--- src/rtl/lcd_pkg.sv ---
// Shared definitions for the HD44780 back end: command bytes, FSM state
// encodings and the 16-character message ROM for line 1.
package lcd_pkg;

  localparam logic [7:0] FUNC_SET = 8'h38;
  localparam logic [7:0] DISP_ON  = 8'h0C;
  localparam logic [7:0] ENTRY    = 8'h06;
  localparam logic [7:0] CLEAR    = 8'h01;
  localparam logic [7:0] HOME_L1  = 8'h80;
  localparam logic [7:0] SPACE    = 8'h20;

  typedef enum logic [2:0] {
    ST_PWRUP, ST_INIT, ST_IDLE, ST_CLEAR, ST_HOME, ST_CHARS
  } lcd_state_t;

  typedef enum logic [1:0] {
    BUS_IDLE, BUS_SETUP, BUS_STROBE, BUS_WAIT
  } bus_phase_t;

  function automatic logic [7:0] init_cmd(input logic [1:0] n);
    logic [7:0] c;
    case (n)
      2'd0:    c = FUNC_SET;
      2'd1:    c = DISP_ON;
      2'd2:    c = ENTRY;
      default: c = CLEAR;
    endcase
    return c;
  endfunction

  // Codes without text show a blank line; character 0 is the leftmost.
  function automatic logic [7:0] msg_char(input logic [3:0] code, input logic [3:0] idx);
    logic [127:0] line;
    case (code)
      4'h0:    line = "INSERT COINS    ";
      4'h1:    line = "SELECT ITEM     ";
      4'h2:    line = "VENDING...      ";
      4'h3:    line = "THANK YOU       ";
      4'h4:    line = "SOLD OUT        ";
      4'h5:    line = "EXACT CHANGE    ";
      4'h6:    line = "RETURNING COINS ";
      4'h7:    line = "TAKE CHANGE     ";
      4'h8:    line = "SERVICE MODE    ";
      4'h9:    line = "ERROR - CALL    ";
      default: line = {16{SPACE}};
    endcase
    return line[{~idx, 3'b000} +: 8];
  endfunction

endpackage

--- src/rtl/lcd_bus_cycle.sv ---
// One LCD write: SETUP (bus driven, e low), STROBE (e high), WAIT (e low).
// done pulses in the last WAIT clock so the next start can follow back-to-back.
module lcd_bus_cycle
  import lcd_pkg::*;
#(
  parameter int E_CYCLES = 4,
  parameter int CMD_WAIT = 2000,
  parameter int CLR_WAIT = 80000,
  parameter int CW       = 21
) (
  input  logic       clk,
  input  logic       reset,
  input  logic       start,
  input  logic [7:0] wr_byte,
  input  logic       rs,
  input  logic       is_clear,
  output logic       done,
  output logic       lcd_rs,
  output logic       lcd_e,
  output logic [7:0] lcd_data
);

  bus_phase_t    phase_reg;
  logic [CW-1:0] cnt_reg;
  logic          clr_reg;
  logic          e_reg;
  logic          rs_reg;
  logic [7:0]    data_reg;
  logic [CW-1:0] wait_last;

  function automatic logic [CW-1:0] sat_inc(input logic [CW-1:0] v);
    return (v == {CW{1'b1}}) ? v : v + 1'b1;
  endfunction

  assign wait_last = clr_reg ? CW'(CLR_WAIT - 1) : CW'(CMD_WAIT - 1);
  assign done      = (phase_reg == BUS_WAIT) && (cnt_reg == wait_last);
  assign lcd_rs    = rs_reg;
  assign lcd_e     = e_reg;
  assign lcd_data  = data_reg;

  always_ff @(posedge clk or negedge reset) begin
    if (!reset) begin
      phase_reg <= BUS_IDLE;
      cnt_reg   <= '0;
      clr_reg   <= 1'b0;
      e_reg     <= 1'b0;
      rs_reg    <= 1'b0;
      data_reg  <= 8'h00;
    end else if (start) begin
      phase_reg <= BUS_SETUP;
      cnt_reg   <= '0;
      clr_reg   <= is_clear;
      e_reg     <= 1'b0;
      rs_reg    <= rs;
      data_reg  <= wr_byte;
    end else begin
      case (phase_reg)
        BUS_SETUP: begin
          phase_reg <= BUS_STROBE;
          e_reg     <= 1'b1;
          cnt_reg   <= '0;
        end
        BUS_STROBE: begin
          if (cnt_reg == CW'(E_CYCLES - 1)) begin
            phase_reg <= BUS_WAIT;
            e_reg     <= 1'b0;
            cnt_reg   <= '0;
          end else begin
            cnt_reg <= sat_inc(cnt_reg);
          end
        end
        BUS_WAIT: begin
          if (done) phase_reg <= BUS_IDLE;
          else      cnt_reg   <= sat_inc(cnt_reg);
        end
        default: ;
      endcase
    end
  end

endmodule

--- src/rtl/lcd_driver.sv ---
// HD44780 back end: power-up init, then rewrites line 1 from the message ROM
// whenever the selector's message code differs from what is on screen.
module lcd_driver
  import lcd_pkg::*;
#(
  parameter int E_CYCLES   = 4,
  parameter int CMD_WAIT   = 2000,
  parameter int CLR_WAIT   = 80000,
  parameter int PWRUP_WAIT = 750000
) (
  input  logic       clk,
  input  logic       reset,
  input  logic [3:0] code,
  output logic       lcd_rs,
  output logic       lcd_rw,
  output logic       lcd_e,
  output logic [7:0] lcd_data,
  output logic       busy
);

  localparam int MAX_A = (E_CYCLES > CMD_WAIT) ? E_CYCLES : CMD_WAIT;
  localparam int MAX_B = (CLR_WAIT > PWRUP_WAIT) ? CLR_WAIT : PWRUP_WAIT;
  localparam int MAX_P = (MAX_A > MAX_B) ? MAX_A : MAX_B;
  localparam int CW    = $clog2(MAX_P) + 1;

  lcd_state_t    state_reg;
  logic [CW-1:0] cnt_reg;
  logic [3:0]    idx_reg;
  logic [3:0]    shown_reg;
  logic          shown_valid_reg;
  logic          busy_reg;

  logic       start;
  logic [7:0] wr_byte;
  logic       wr_rs;
  logic       is_clear;
  logic       done;
  logic       mismatch;

  assign mismatch = !shown_valid_reg || (code != shown_reg);
  assign is_clear = !wr_rs && (wr_byte == CLEAR);
  assign busy     = busy_reg;
  assign lcd_rw   = 1'b0;

  // The next byte is issued in the same clock the previous cycle signals done.
  always_comb begin
    start   = 1'b0;
    wr_byte = 8'h00;
    wr_rs   = 1'b0;
    case (state_reg)
      ST_PWRUP: if (cnt_reg == CW'(PWRUP_WAIT - 1)) begin
        start   = 1'b1;
        wr_byte = init_cmd(2'd0);
      end
      ST_INIT: if (done && idx_reg != 4'd3) begin
        start   = 1'b1;
        wr_byte = init_cmd(idx_reg[1:0] + 2'd1);
      end
      ST_IDLE: if (mismatch) begin
        start   = 1'b1;
        wr_byte = CLEAR;
      end
      ST_CLEAR: if (done) begin
        start   = 1'b1;
        wr_byte = HOME_L1;
      end
      ST_HOME: if (done) begin
        start   = 1'b1;
        wr_rs   = 1'b1;
        wr_byte = msg_char(shown_reg, 4'd0);
      end
      ST_CHARS: if (done && idx_reg != 4'd15) begin
        start   = 1'b1;
        wr_rs   = 1'b1;
        wr_byte = msg_char(shown_reg, idx_reg + 4'd1);
      end
      default: ;
    endcase
  end

  always_ff @(posedge clk or negedge reset) begin
    if (!reset) begin
      state_reg       <= ST_PWRUP;
      cnt_reg         <= '0;
      idx_reg         <= 4'd0;
      shown_reg       <= 4'd0;
      shown_valid_reg <= 1'b0;
      busy_reg        <= 1'b1;
    end else begin
      case (state_reg)
        ST_PWRUP: begin
          if (cnt_reg == CW'(PWRUP_WAIT - 1)) begin
            state_reg <= ST_INIT;
            idx_reg   <= 4'd0;
          end else if (cnt_reg != {CW{1'b1}}) begin
            cnt_reg <= cnt_reg + 1'b1;
          end
        end
        // busy stays high into IDLE: the invalid shown-code forces a rewrite
        ST_INIT: if (done) begin
          if (idx_reg == 4'd3) state_reg <= ST_IDLE;
          else                 idx_reg   <= idx_reg + 4'd1;
        end
        ST_IDLE: if (mismatch) begin
          shown_reg       <= code;
          shown_valid_reg <= 1'b1;
          state_reg       <= ST_CLEAR;
          busy_reg        <= 1'b1;
        end
        ST_CLEAR: if (done) state_reg <= ST_HOME;
        ST_HOME: if (done) begin
          state_reg <= ST_CHARS;
          idx_reg   <= 4'd0;
        end
        ST_CHARS: if (done) begin
          if (idx_reg == 4'd15) begin
            state_reg <= ST_IDLE;
            busy_reg  <= 1'b0;
          end else begin
            idx_reg <= idx_reg + 4'd1;
          end
        end
        default: state_reg <= ST_PWRUP;
      endcase
    end
  end

  lcd_bus_cycle #(
    .E_CYCLES(E_CYCLES),
    .CMD_WAIT(CMD_WAIT),
    .CLR_WAIT(CLR_WAIT),
    .CW      (CW)
  ) u_bus (
    .clk     (clk),
    .reset   (reset),
    .start   (start),
    .wr_byte (wr_byte),
    .rs      (wr_rs),
    .is_clear(is_clear),
    .done    (done),
    .lcd_rs  (lcd_rs),
    .lcd_e   (lcd_e),
    .lcd_data(lcd_data)
  );

endmodule

--- config.mk ---
export PLATFORM = asap7
export DESIGN_NAME = lcd_driver
export DESIGN_NICKNAME = d
export VERILOG_FILES = /design/src/rtl/lcd_pkg.sv /design/src/rtl/lcd_bus_cycle.sv /design/src/rtl/lcd_driver.sv
export SDC_FILE = /design/constraint.sdc
export NUM_CORES = 1
export LEC_CHECK = 0
export ABC_AREA = 1
export BUFFER_PORTS_ARGS = -buffer_cell BUFx2_ASAP7_75t_R
export CAP_MARGIN = 5
export CORE_MARGIN = 3
export CORE_UTILIZATION = 58
export CORNER = BC
export CTS_CLUSTER_SIZE = 25
export DETAILED_ROUTE_END_ITERATION = 10
export GPL_TIMING_DRIVEN = 0
export HOLD_SLACK_MARGIN = 2.0
export PLACE_DENSITY = 0.8
export SLEW_MARGIN = 20
export SYNTH_ARGS = -nofsm -noshare
export SYNTH_HDL_FRONTEND = slang
export SYNTH_SLANG_ARGS = --single-unit
--- constraint.sdc ---
# times in ps, capacitances in fF
create_clock -name clk -period 230 [get_ports clk]
set_input_delay 34.5 -clock clk [delete_from_list [all_inputs] [get_ports clk]]
set_output_delay 34.5 -clock clk [all_outputs]
set_load 2 [all_outputs]
* Word-level counts from Yosys, hierarchy flattened
Memories as Yosys holds them, arrays and structs flattened.
Cells that the tools add are included.
** Storage, ports and cells
- Register bits after elaboration :: 68
- Latch bits :: 0
- RAM bits :: 0
- Memory bits (read-only) :: 3072
- Input port bits :: 6
- Output and inout bits :: 12
- Word-level logic and storage cells :: 127
- Memories :: 2
** Memory list
- (no name shown) :: words 16, bits a word 96, read ports 1, clocked after Yosys merged registers in 0, wr ports 0, RTL line lcd_pkg.sv:34 : case (code)
- (no name shown) :: words 16, bits a word 96, read ports 1, clocked after Yosys merged registers in 0, wr ports 0, RTL line lcd_pkg.sv:34
** Cells by class
- $add $sub $neg :: 4
- $mul :: 0
- Divide/modulo/power cells :: 0
- Magnitude comparators :: 0
- Eq/ne operators :: 34
- Shift-type cells :: 1
- Mux-type cells :: 50
- Bitwise logic cells :: 2
- Reduce and logical (&&, ||, !) cells :: 22
** Operator list (count)
- 2-to-1 mux 128 bit :: 2
- indexed part select 128 x 8 -> 8 bit :: 1
- 2-to-1 mux 21 bit :: 4
- case mux 21 bit (3 select lines) :: 1
- case mux 8 bit (6 select lines) :: 1
- adder 21 x 1 -> 21 bit (second input constant) :: 2
- 2-to-1 mux 3 bit :: 8
- 2-to-1 mux 4 bit :: 6
- 2-to-1 mux 8 bit :: 3
- equality test 21 x 2 -> 1 bit (second input constant) :: 1
- equality test 21 x 20 -> 1 bit (second input constant) :: 1
- equality test 21 bit :: 1
- equality test 21 bit (second input constant) :: 1
- != test 21 bit (second input constant) :: 1
- != test 2 bit (second input constant) :: 10
- case mux 3 bit (6 select lines) :: 1
- case mux 6 bit (3 select lines) :: 1
- 2-to-1 mux 17 bit :: 1
- case mux 4 bit (4 select lines) :: 1
- 2-to-1 mux 6 bit :: 2
- 2-to-1 mux 1 bit :: 11
- equality test 8 x 1 -> 1 bit (second input constant) :: 1
- AND reduction 8 bit :: 1
- nonzero test 4 bit :: 2
- other kinds (32) :: 49

* Longest topological paths before layout
Gate-level depths: netlist of the first run.
- Word-level depth :: 11
- Depth in mapped cells :: 14
- Mapped depth without buffers :: 12

* Modules after synthesis
From an unflattened synthesis of the first run, not the netlist that was laid out.
** Second synthesis, totals
- Cell total of the unflattened synthesis :: 845
- Area total of the unflattened synthesis :: 100.135 um2
** By module, submodules not included
- lcd_driver :: times used 1, cells an instance 548, area an instance 61.571 um2
- lcd_bus_cycle :: times used 1, cells an instance 297, area an instance 38.564 um2

* Worst setup path after synthesis of the first run
No wires, ideal clock.
- Kind :: register to register
- From :: reg cnt_reg[1]
- To :: reg cnt_reg[3]
- Library setup time :: 15.4 ps
- Arrival time :: 233.5 ps
- Data required time :: 214.6 ps
- Slack :: -18.9 ps
- Cell stages (with the launch flop) :: 12
- Period minus slack after synthesis :: 248.9 ps
- Cell sequence :: DFFASRHQNx1 -> NOR2x2 -> NAND2x1 -> NOR2x1 -> AND3x1 -> BUFx3 -> NAND3x1 -> NOR2x1 -> AOI21x1 -> BUFx2 -> OAI21x1 -> OAI21x1
** On the way
- Longest elaborated chain between the ends :: 3
** Ends and longest elaborated chain
- from (decl) :: RTL line lcd_driver.sv:27 : logic [CW-1:0] cnt_reg;
- from (signal assigned) :: RTL line lcd_driver.sv:96 : cnt_reg <= cnt_reg + 1'b1;
- branches (longest 3 deep; another with adder 21 x 1 -> 21 bit)
Several ways; the timed one is not identified.
A chain may end at the register's enable or synchronous reset.

* Final worst setup path of the first run
- From :: reg state_reg[0]
- To :: reg u_bus.cnt_reg[13]
** On the way
- Longest elaborated chain between the ends :: 5
** Ends and longest elaborated chain
- from (decl) :: RTL line lcd_driver.sv:26 : lcd_state_t state_reg;
- from (signal assigned) :: RTL line lcd_driver.sv:83 : state_reg <= ST_PWRUP;
- from (signal assigned) :: RTL line lcd_driver.sv:93 : state_reg <= ST_INIT;
- from (signal assigned) :: RTL line lcd_driver.sv:101 : if (idx_reg == 4'd3) state_reg <= ST_IDLE;
- equality test 3 bit / equality test 3 x 2 -> 1 bit (equally long branches) :: RTL line lcd_driver.sv:50 : case (state_reg)
- OR reduction 2 bit (no source line)
- case mux 1 bit (5 select lines) (*) :: RTL line lcd_driver.sv:50
- != test 3 bit (no source line) / nonzero test 4 bit (equally long branches)
- AND reduction 2 bit (no source line)
- to (signal assigned) :: RTL line lcd_bus_cycle.sv:69 : cnt_reg <= sat_inc(cnt_reg);
- to (signal assigned) :: RTL line lcd_bus_cycle.sv:74 : else cnt_reg <= sat_inc(cnt_reg);
- to (decl) :: RTL line lcd_bus_cycle.sv:24 : logic [CW-1:0] cnt_reg;
Every way passes the cells marked *; elsewhere a longest branch is shown, timed or not.

==> results of run 1 <==
metrics by stage:
stage	power [mW]	utilization [%]	instances	setup WS, ps	hold WS (ps)
floorplan	0.2948	-	871	-9.443	8.708
global placement	0.3067	64.87	979	-32.15	41.67
detailed placement	0.3067	64.87	979	-33.56	42.05
CTS	0.6274	71.34	1067	-10.24	11.59
global route	0.6490	74.61	1101	-18.56	4.014
finish	0.6300	74.61	1101	-12.45	4.349
cell type report:
| cell class | count | area share [%] |
|---|---|---|
| multi-input combinational | 603 | 55.51 |
| sequential | 68 | 21.65 |
| clock buffer | 12 | 1.175 |
| clock inverter | 3 | 0.2081 |
| inverter | 102 | 4.236 |
| tie | 69 | 2.534 |
| timing repair buffer | 123 | 9.758 |
| tap | 92 | 2.253 |
| buffer | 29 | 2.681 |
placed cells by master (no fill, tap or decap), types with 6 or more instances in the layout:
| cell | netlist | layout |
|---|---|---|
| OAI22x1 | 12 | 12 |
| AND3x1 | 28 | 28 |
| BUFx6f | 2 | 21 |
| BUFx4 | 0 | 9 |
| INVx3 | 0 | 8 |
| DFFASRHQNx1 | 68 | 68 |
| XOR2x2 | 28 | 28 |
| OAI21x1 | 75 | 75 |
| NOR2x1 | 113 | 102 |
| AOI21x1 | 65 | 65 |
| OA21x2 | 13 | 13 |
| NOR2x2 | 7 | 18 |
| TIEHIx1 | 1 | 68 |
| NOR3x1 | 9 | 6 |
| INVx2 | 8 | 14 |
| NAND2x2 | 7 | 29 |
| AND2x2 | 28 | 25 |
| INVx1 | 93 | 78 |
| NAND2x1 | 145 | 123 |
| AO21x1 | 34 | 34 |
| NAND3x1 | 11 | 9 |
| BUFx2 | 15 | 27 |
| BUFx3 | 10 | 101 |
path summary, 6_finish.rpt:
check,startpoint,endpoint,slack (ps),depth (start not counted)
hold reg to reg,u_bus.lcd_e,u_bus.lcd_e,42,1
hold / removal,reset,u_bus.lcd_data[3],4,2
setup reg to reg,state_reg[0],u_bus.cnt_reg[13],-12,12
setup / recovery,state_reg[0],u_bus.cnt_reg[13],-12,12
max in group asynchronous,reset,busy,125,4
min in group clk,code[0],shown_reg[0],13,3
repair_timing:
item | CTS | global route
endpoints found under the hold margin | 4 | 18
setup buffers | 65 | 31
pin swaps | 28 | 42
setup endpoints to repair | 61 | 58
hold buffers | 4 | 1
gates cloned | 4 | 0
gates resized for setup | 54 | 38
power groups by stage:
stage / clock network, mW / registers, mW / logic, mW
floorplan: 0 / 0.281 / 0.0138
global placement: 0 / 0.281 / 0.0253
detailed placement: 0 / 0.281 / 0.0253
CTS: 0.327 / 0.273 / 0.0268
global route: 0.342 / 0.272 / 0.0349
finish: 0.325 / 0.273 / 0.0324
critical path: stages, from the launching register on:
cell	delay, ps
DFFASRHQNx1	59
INVx2	13
NAND2x2	14
NOR2x1	13
NAND2x2	14
NAND2x2	9
NOR2x2	11
NOR3x2	17
BUFx6f	17
NOR3x2	16
BUFx6f	20
OAI21x1	10
OAI21x1	10
layer usage:
metal / vias up / track usage [%] / wire length, µm
M5: 0 / 1.238 / 31
M4: 28 / 1.739 / 243
M6: 0 / 0 / 0
M3: 488 / 14.00 / 1120
M2: 4116 / 16.47 / 794
M7: - / 0 / 0
M1: 2901 / - / -
kinds of logic after synthesis:
family,count (synthesis),share of synthesized area (%)
xor+xnor,32,5.330
buf+inv,131,7.541
flops,68,26.77
compound gates,205,24.24
simple gates,366,36.02
other cells,2,0.09085
==> metrics.txt, run 1 <==
Mapped Cells=804; Vias/cell=6.842; Worst Tran Pin Value=77.88 ps; synth top area cells=DFFASRHQNx1, NAND2x1, NOR2x1; fraction of registers with async set/reset=100.0%; Core Footprint=159.6 µm²; Die W=18.88 µm; worst min-delay path class=input port to async pin; Routed WL=2190 µm; fin nets=1011; maxcap violations=0; drt wl/cell=around 2.0 µm; P_int=0.4374 mW; Worst VDD drop=3.631 mV; Congestion Overflow GR=0; DR vias=7533; Reg power frac=43.3%; CTS root buffer=BUFx4; CTS tree=done; CP Launch Type=flip-flop; DRT iter0 DRCs=170; Sum Neg Setup Slack=-272.8 ps; row count=46; Clock Pin Slew Worst Setup and Hold Paths=18 ps; fillcell total=784; count leader, synth=NAND2x1; RD Place Congestion=0.5653; post-synthesis sequential area ratio=a little over a quarter; Sw Ratio=30.56%; Data arrival, critical path=277 ps; first-pass GRT wire length=around 3300 µm; layout cell share with drive strength beyond 1=about a third; clock buffer depth=2; Leak Pwr=85.93 nW; die height=approximately 19 µm; crit path max fanout=5; crit path time final=242.5 ps; final instance area=119.1 µm²; Synth top area share=roughly 27%; required time at the worst-slack endpoint=264 ps; headroom to the max-slew limit=75.66%; Psw=0.1925 mW; area of the multi-input gates=66.11 µm²; pwr dens=~5300 nW/µm²; largest net degree at the start of global routing=69; Clk pwr share=51.5%; Starting Density=60.32%; violated checks=setup timing; Top FF cell, synth=DFFASRHQNx1; status=finished with violations; DRT Pass-1 Iters=4; Placed Area=a little over 100 µm²; Residual DRC=0; Syn-to-layout area delta=23.68%; Cell Area, Synth=96.29 µm²; Synth Register Bits=68; worst clock skew=approximately 3.6 ps; n_diodes=0; Comb power frac=5.1%; Commonest cells post-synth=NAND2x1, NOR2x1, INVx1; vias in the first global route=6699; PortBufs=16; WS Path Type=flip-flop to flip-flop; Syn Area/Cell=0.1198 µm²; Final WS setup=-12.45 ps; Final Setup Violations=37; Post-DRT Antenna Nets=0; Final HPWL DP=1483 µm; total clock sinks=68; period utilization=105.4%; Synth Warn #=1; Fin. Hold Viols=0; total track usage=6.950%; Slew Limit Fails=0; dominant cell type by area after synthesis=DFFASRHQNx1; FMAX=4125 MHz; area taken by flip-flops and latches=25.78 µm²; Synth cell types=37; die footprint=356.6 µm²; num ports=18; RSZ-0062 raised after global routing=true; number of buffers created by CTS=9; CTS HTree Levels=3; Clk Latency, worst-skew pair=around 48 ps; CP Capture Type=flip-flop
No activity file was read; power rests on OpenSTA's default activity.
==> run 2, diff against run 1 <==
- CORE_UTILIZATION: 58 -> 51
- PLACE_DENSITY: 0.8 -> 0.72
==> run 2 against run 1 <==
  * The run still ends with setup timing unresolved
  * Via count down 2.1%
  * Die area up 9.3%
  * Fmax up 1.5%
  * Sequential power about the same
  * Sequential share of layout area up 0.17 points
  * Combinational power about the same
  * Clock power down 5%
  * Final area down 0.76%
  * Non-clock buffer count down 1
  * Worst setup slack better by 3.6 ps
  * Worst hold slack better by 2.9 ps
  * Critical path depth unchanged
  * Critical path type unchanged
==> metrics.txt, run 2 (synthesis results as in run 1) <==
headroom to the max-slew limit=82.90%; die height=just under 20 µm; layout cell share with drive strength beyond 1=between 30% and 40%; required time at the worst-slack endpoint=264 ps; Util after Layout=63.83%; DR vias=7372; largest net degree at the start of global routing=between 60 and 70; Worst VDD drop=between 2 and 3 mV; Die W=19.74 µm; Core Footprint=185.2 µm²; RSZ-0062 raised after global routing=true; first-pass GRT wire length=3267 µm; pwr dens=5203 nW/µm²; num ports=18; CP Capture Type=flip-flop; Residual DRC=0; commonest non-fill, non-tap cell in the layout=NAND2x1; drt wl/cell=around 1.9 µm; DRT Pass-1 Iters=4; clock buffer depth=2; Clock Pin Slew Worst Setup and Hold Paths=17 ps; fin nets=around 1000; die footprint=389.7 µm²; CTS tree=done; Post-Place Cells=987; Data arrival, critical path=272 ps; vias in the first global route=6610; CTS HTree Levels=3; Final WS setup=-8.847 ps; Syn-to-layout area delta=22.74%; crit path max fanout=6; Sum Neg Setup Slack=-101.5 ps; crit path time final=238.8 ps; Fin. Hold Viols=0; DRT iter0 DRCs=80; worst clock skew=3.449 ps; RD Place Congestion=between 0.5 and 0.6; FMAX=between 4000 and 5000 MHz; status=finished with violations; Clk Latency, worst-skew pair=48 ps; WS Path Type=flip-flop to flip-flop; Final Setup Violations=23; final instance area=about 120 µm²; number of buffers created by CTS=9; violated checks=setup timing; Final HPWL DP=between 1000 and 1500 µm; Placed Area=103.8 µm²; Vias/cell=6.647; Worst Tran Pin Value=54.74 ps; maxcap violations=0; period utilization=103.8%; Leak Pwr=~85 nW; PortBufs=16; n_diodes=0; commonest non-fill, non-tap cells in the layout=NAND2x1, NOR2x1, BUFx3; routed wl M4=between 150 and 200 µm; CTS root buffer=BUFx4; Finished Layout Cells=1109; total clock sinks=68; CP Launch Type=flip-flop; Starting Density=52.00%; Post-DRT Antenna Nets=0; Congestion Overflow GR=0; Slew Limit Fails=0; WL M2=801 µm; DR WL M3=1044 µm; row count=50; pre-CTS setup slack=-33.52 ps; total track usage=6.333%; worst min-delay path class=input port to async pin; Routed WL=2071 µm
run 2: cell types whose count changed in the layout (fill, tap and decap cells not counted), moves of 2 or more:
cell | previous run | this run
NAND2x2 | 29 | 21
INVx3 | 8 | 6
BUFx2 | 27 | 32
INVx2 | 14 | 17
NAND2x1 | 123 | 131
NOR3x1 | 6 | 9
BUFx3 | 101 | 99
BUFx6f | 21 | 16
INVx1 | 78 | 75
NOR2x1 | 102 | 100
NOR2x2 | 18 | 20
BUFx4f | 1 | 6
NOR3x2 | 4 | 1
run 2: path summary, 6_finish.rpt:
kind | to | slack [ps] | startpoint | cells past startpoint
min | u_bus.cnt_reg[2] | 7 | reset | 3
min reg2reg | u_bus.lcd_e | 40 | u_bus.lcd_e | 1
max in group asynchronous | busy | 160 | reset | 4
min in group clk | shown_reg[2] | 13 | code[2] | 3
max reg2reg | u_bus.cnt_reg[4] | -9 | u_bus.cnt_reg[7] | 12
max | u_bus.cnt_reg[4] | -9 | u_bus.cnt_reg[7] | 12
run 2: metrics by stage:
step	power (mW)	hold WS, ps
after floorplan	0.2948	8.708
after global placement	0.3065	39.47
after global routing	0.6357	7.307
final	0.6149	7.264
after detailed placement	0.3066	39.71
after CTS	0.6139	11.17
run 2: layout make-up:
class / count / area (µm²)
tie: 69 / 3.018
timing repair buffer: 122 / 11.14
buffer: 29 / 3.426
clock inverter: 1 / 0.07290
inverter: 102 / 5.088
clock buffer: 15 / 1.516
fill: 1002 / 66.98
multi-input combinational: 603 / 65.23
sequential: 68 / 25.78
tap: 100 / 2.916
run 2: power by group:
group / switching (mW) / internal [mW] / total (mW)
logic: 0.0230 / 0.00950 / 0.0326
clock network: 0.157 / 0.152 / 0.309
registers: 0 / 0.273 / 0.273
run 2: critical path, cell delays in order (launching register included):
cell and delay, ps:
DFFASRHQNx1 54, BUFx3 20, NAND2x1 12, OR2x2 18, NOR2x1 8, AOI21x1 15
NOR2x2 15, INVx3 9, NAND2x1 10, NAND2x2 17, INVx4 12, BUFx12f 17
OAI21x1 10
run 2: metal layers:
layer / vias to the layer above / part of all wire, % / global-route usage (%)
M2: 4049 / 39 / 15.47
M4: 28 / 9.3 / 1.299
M3: 391 / 50 / 12.70
M6: 0 / 0 / 0
M5: 0 / 1.5 / 1.044
M1: 2904 / - / -
M7: - / 0 / 0
run 2: timing repair:
item,4_1_cts,5_1_grt
pin swaps,27,14
gates cloned,1,2
setup endpoints to repair,61,60
setup buffers,68,27
resized for setup,49,39
endpoints found under the hold margin,4,10
hold buffers,4,2
==> run 3, diff against run 2 <==
- SKIP_LAST_GASP: default -> 1
==> run 3 against run 2 <==
  * The flow still finishes with violations (setup timing)
  * Wire length about the same
  * Critical path depth unchanged
  * Final area unchanged
  * Flip-flop and latch count unchanged
  * Cell count unchanged
  * Critical endpoint unchanged
  * Die area unchanged
  * Clock skew decreased by 0.27 ps
  * Global-route usage unchanged
==> metrics.txt, run 3 (synthesis results as in run 1) <==
pwr dens=about 5200 nW/µm²; first-pass GRT wire length=between 3000 and 4000 µm; total clock sinks=slightly below 70; worst reg2reg setup slack=-8 ps; die footprint=389.7 µm²; WS Path Type=flip-flop to flip-flop; fin nets=1010; status=finished with violations; Placed Area=103.8 µm²; R2R depth=12; maxcap violations=0; Congestion Overflow GR=0; period utilization=103.6%; violated checks=setup timing; total track usage=under 10%; Worst Tran Pin Value=54.71 ps; CTS HTree Levels=3; DR vias=~7400; layout cell share with drive strength beyond 1=31.42%; Reg2Reg Launch Point=u_bus.cnt_reg[7]; Leak Pwr=84.58 nW; commonest non-fill, non-tap cells in the layout=NAND2x1, NOR2x1, BUFx3; RSZ-0062 raised after global routing=true; routed wl M4=197 µm; final instance area=118.2 µm²; Starting Density=52.00%; WL M2=794 µm; vias in the first global route=6610; num ports=18; required time at the worst-slack endpoint=~260 ps; Die W=19.74 µm; DRT Pass-1 Iters=3; clock buffer depth=2; n_diodes=0; Fin. Hold Viols=0; DRT iter0 DRCs=84; Core Footprint=185.2 µm²; largest net degree at the start of global routing=a little under 70; RD Place Congestion=around 0.57; Final WS setup=-8.378 ps; drt wl/cell=1.867 µm; Clock Pin Slew Worst Setup and Hold Paths=17 ps; Clk Latency, worst-skew pair=48 ps; crit path time final=238.4 ps; worst min-delay path class=input port to async pin; crit path max fanout=6; row count=50; Util after Layout=63.83%; reg-to-reg endpoint=u_bus.cnt_reg[4]; Worst VDD drop=around 2.6 mV; Routed WL=2070 µm; Final HPWL DP=1475 µm; CP Launch Type=flip-flop; DR WL M3=1046 µm; CP Capture Type=flip-flop; headroom to the max-slew limit=82.90%; commonest non-fill, non-tap cell in the layout=NAND2x1; Residual DRC=0; Slew Limit Fails=0; Syn-to-layout area delta=22.74%; CTS tree=done; PortBufs=16; Post-DRT Antenna Nets=0; Vias/cell=6.665; CTS root buffer=BUFx4; Final Setup Violations=23; worst clock skew=3.176 ps; die height=19.74 µm; FMAX=4195 MHz; Data arrival, critical path=272 ps; number of buffers created by CTS=9
## run 3: cell counts in the layout (fill, tap and decap cells not counted)
Identical to the previous run, type by type.
## run 3: repair_timing
| action | 4_1_cts | 5_1_grt |
|---|---|---|
| setup buffers | 68 | 27 |
| cloned | 1 | 2 |
| hold endpoints to repair | 4 | 10 |
| pin swaps | 27 | 12 |
| hold buffers | 4 | 2 |
| resized for setup | 49 | 39 |
| setup endpoints to repair | 61 | 60 |
## run 3: power breakdown
part,total [mW],switching [mW],internal [mW]
Combinational,0.0326,0.0230,0.00950
Sequential,0.273,0,0.273
Clock,0.309,0.157,0.152
## run 3: layout make-up
| type | count | area, µm² |
|---|---|---|
| multi-input cells | 603 | 65.23 |
| well taps | 100 | 2.916 |
| repair buffers | 122 | 11.14 |
| tie cells | 69 | 3.018 |
| flip-flops and latches | 68 | 25.78 |
| plain buffers | 29 | 3.426 |
| clock inverters | 1 | 0.07290 |
| fillers | 1002 | 66.98 |
| inverters | 102 | 5.088 |
| clock buffers | 15 | 1.516 |
## run 3: through the flow
step | setup slack (ps) | setup TNS, ps | total power, mW | instances | hold WS, ps
after floorplan | -9.443 | -163.7 | 0.2948 | 871 | 8.708
after global placement | -31.36 | -1042 | 0.3065 | 987 | 39.47
after detailed placement | -33.52 | -1152 | 0.3066 | 987 | 39.71
after CTS | -5.113 | -40.41 | 0.6139 | 1076 | 11.17
after global routing | -17.63 | -392.0 | 0.6357 | 1109 | 7.307
final | -8.378 | -96.98 | 0.6147 | 1109 | 7.253
## run 3: how the worst max path moves through the flow
stage,startpoint,to,slack [ps],cells past startpoint
after floorplan,state_reg[0],u_bus.cnt_reg[8],-9,12
after global routing,u_bus.phase_reg[0],u_bus.cnt_reg[7],-18,13
final,u_bus.cnt_reg[7],u_bus.cnt_reg[4],-8,12
after CTS,u_bus.cnt_reg[7],u_bus.cnt_reg[4],-5,10
after detailed placement,idx_reg[1],u_bus.cnt_reg[4],-34,12
after global placement,idx_reg[1],u_bus.cnt_reg[4],-31,12
## run 3: routing by layer
metal / global-route usage, % / vias to the layer above / share of wire, %
M1: - / 2904 / -
M2: 15.47 / 4060 / 38
M3: 12.70 / 396 / 51
M4: 1.299 / 31 / 9.5
M5: 1.044 / 0 / 1.5
M6: 0 / 0 / 0
M7: 0 / - / 0
## run 3: worst max-delay path, stage by stage, from the launching register on
cell	delay [ps]
DFFASRHQNx1	54
BUFx3	20
NAND2x1	12
OR2x2	18
NOR2x1	8
AOI21x1	15
NOR2x2	15
INVx3	9
NAND2x1	10
NAND2x2	17
INVx4	13
BUFx12f	17
OAI21x1	10
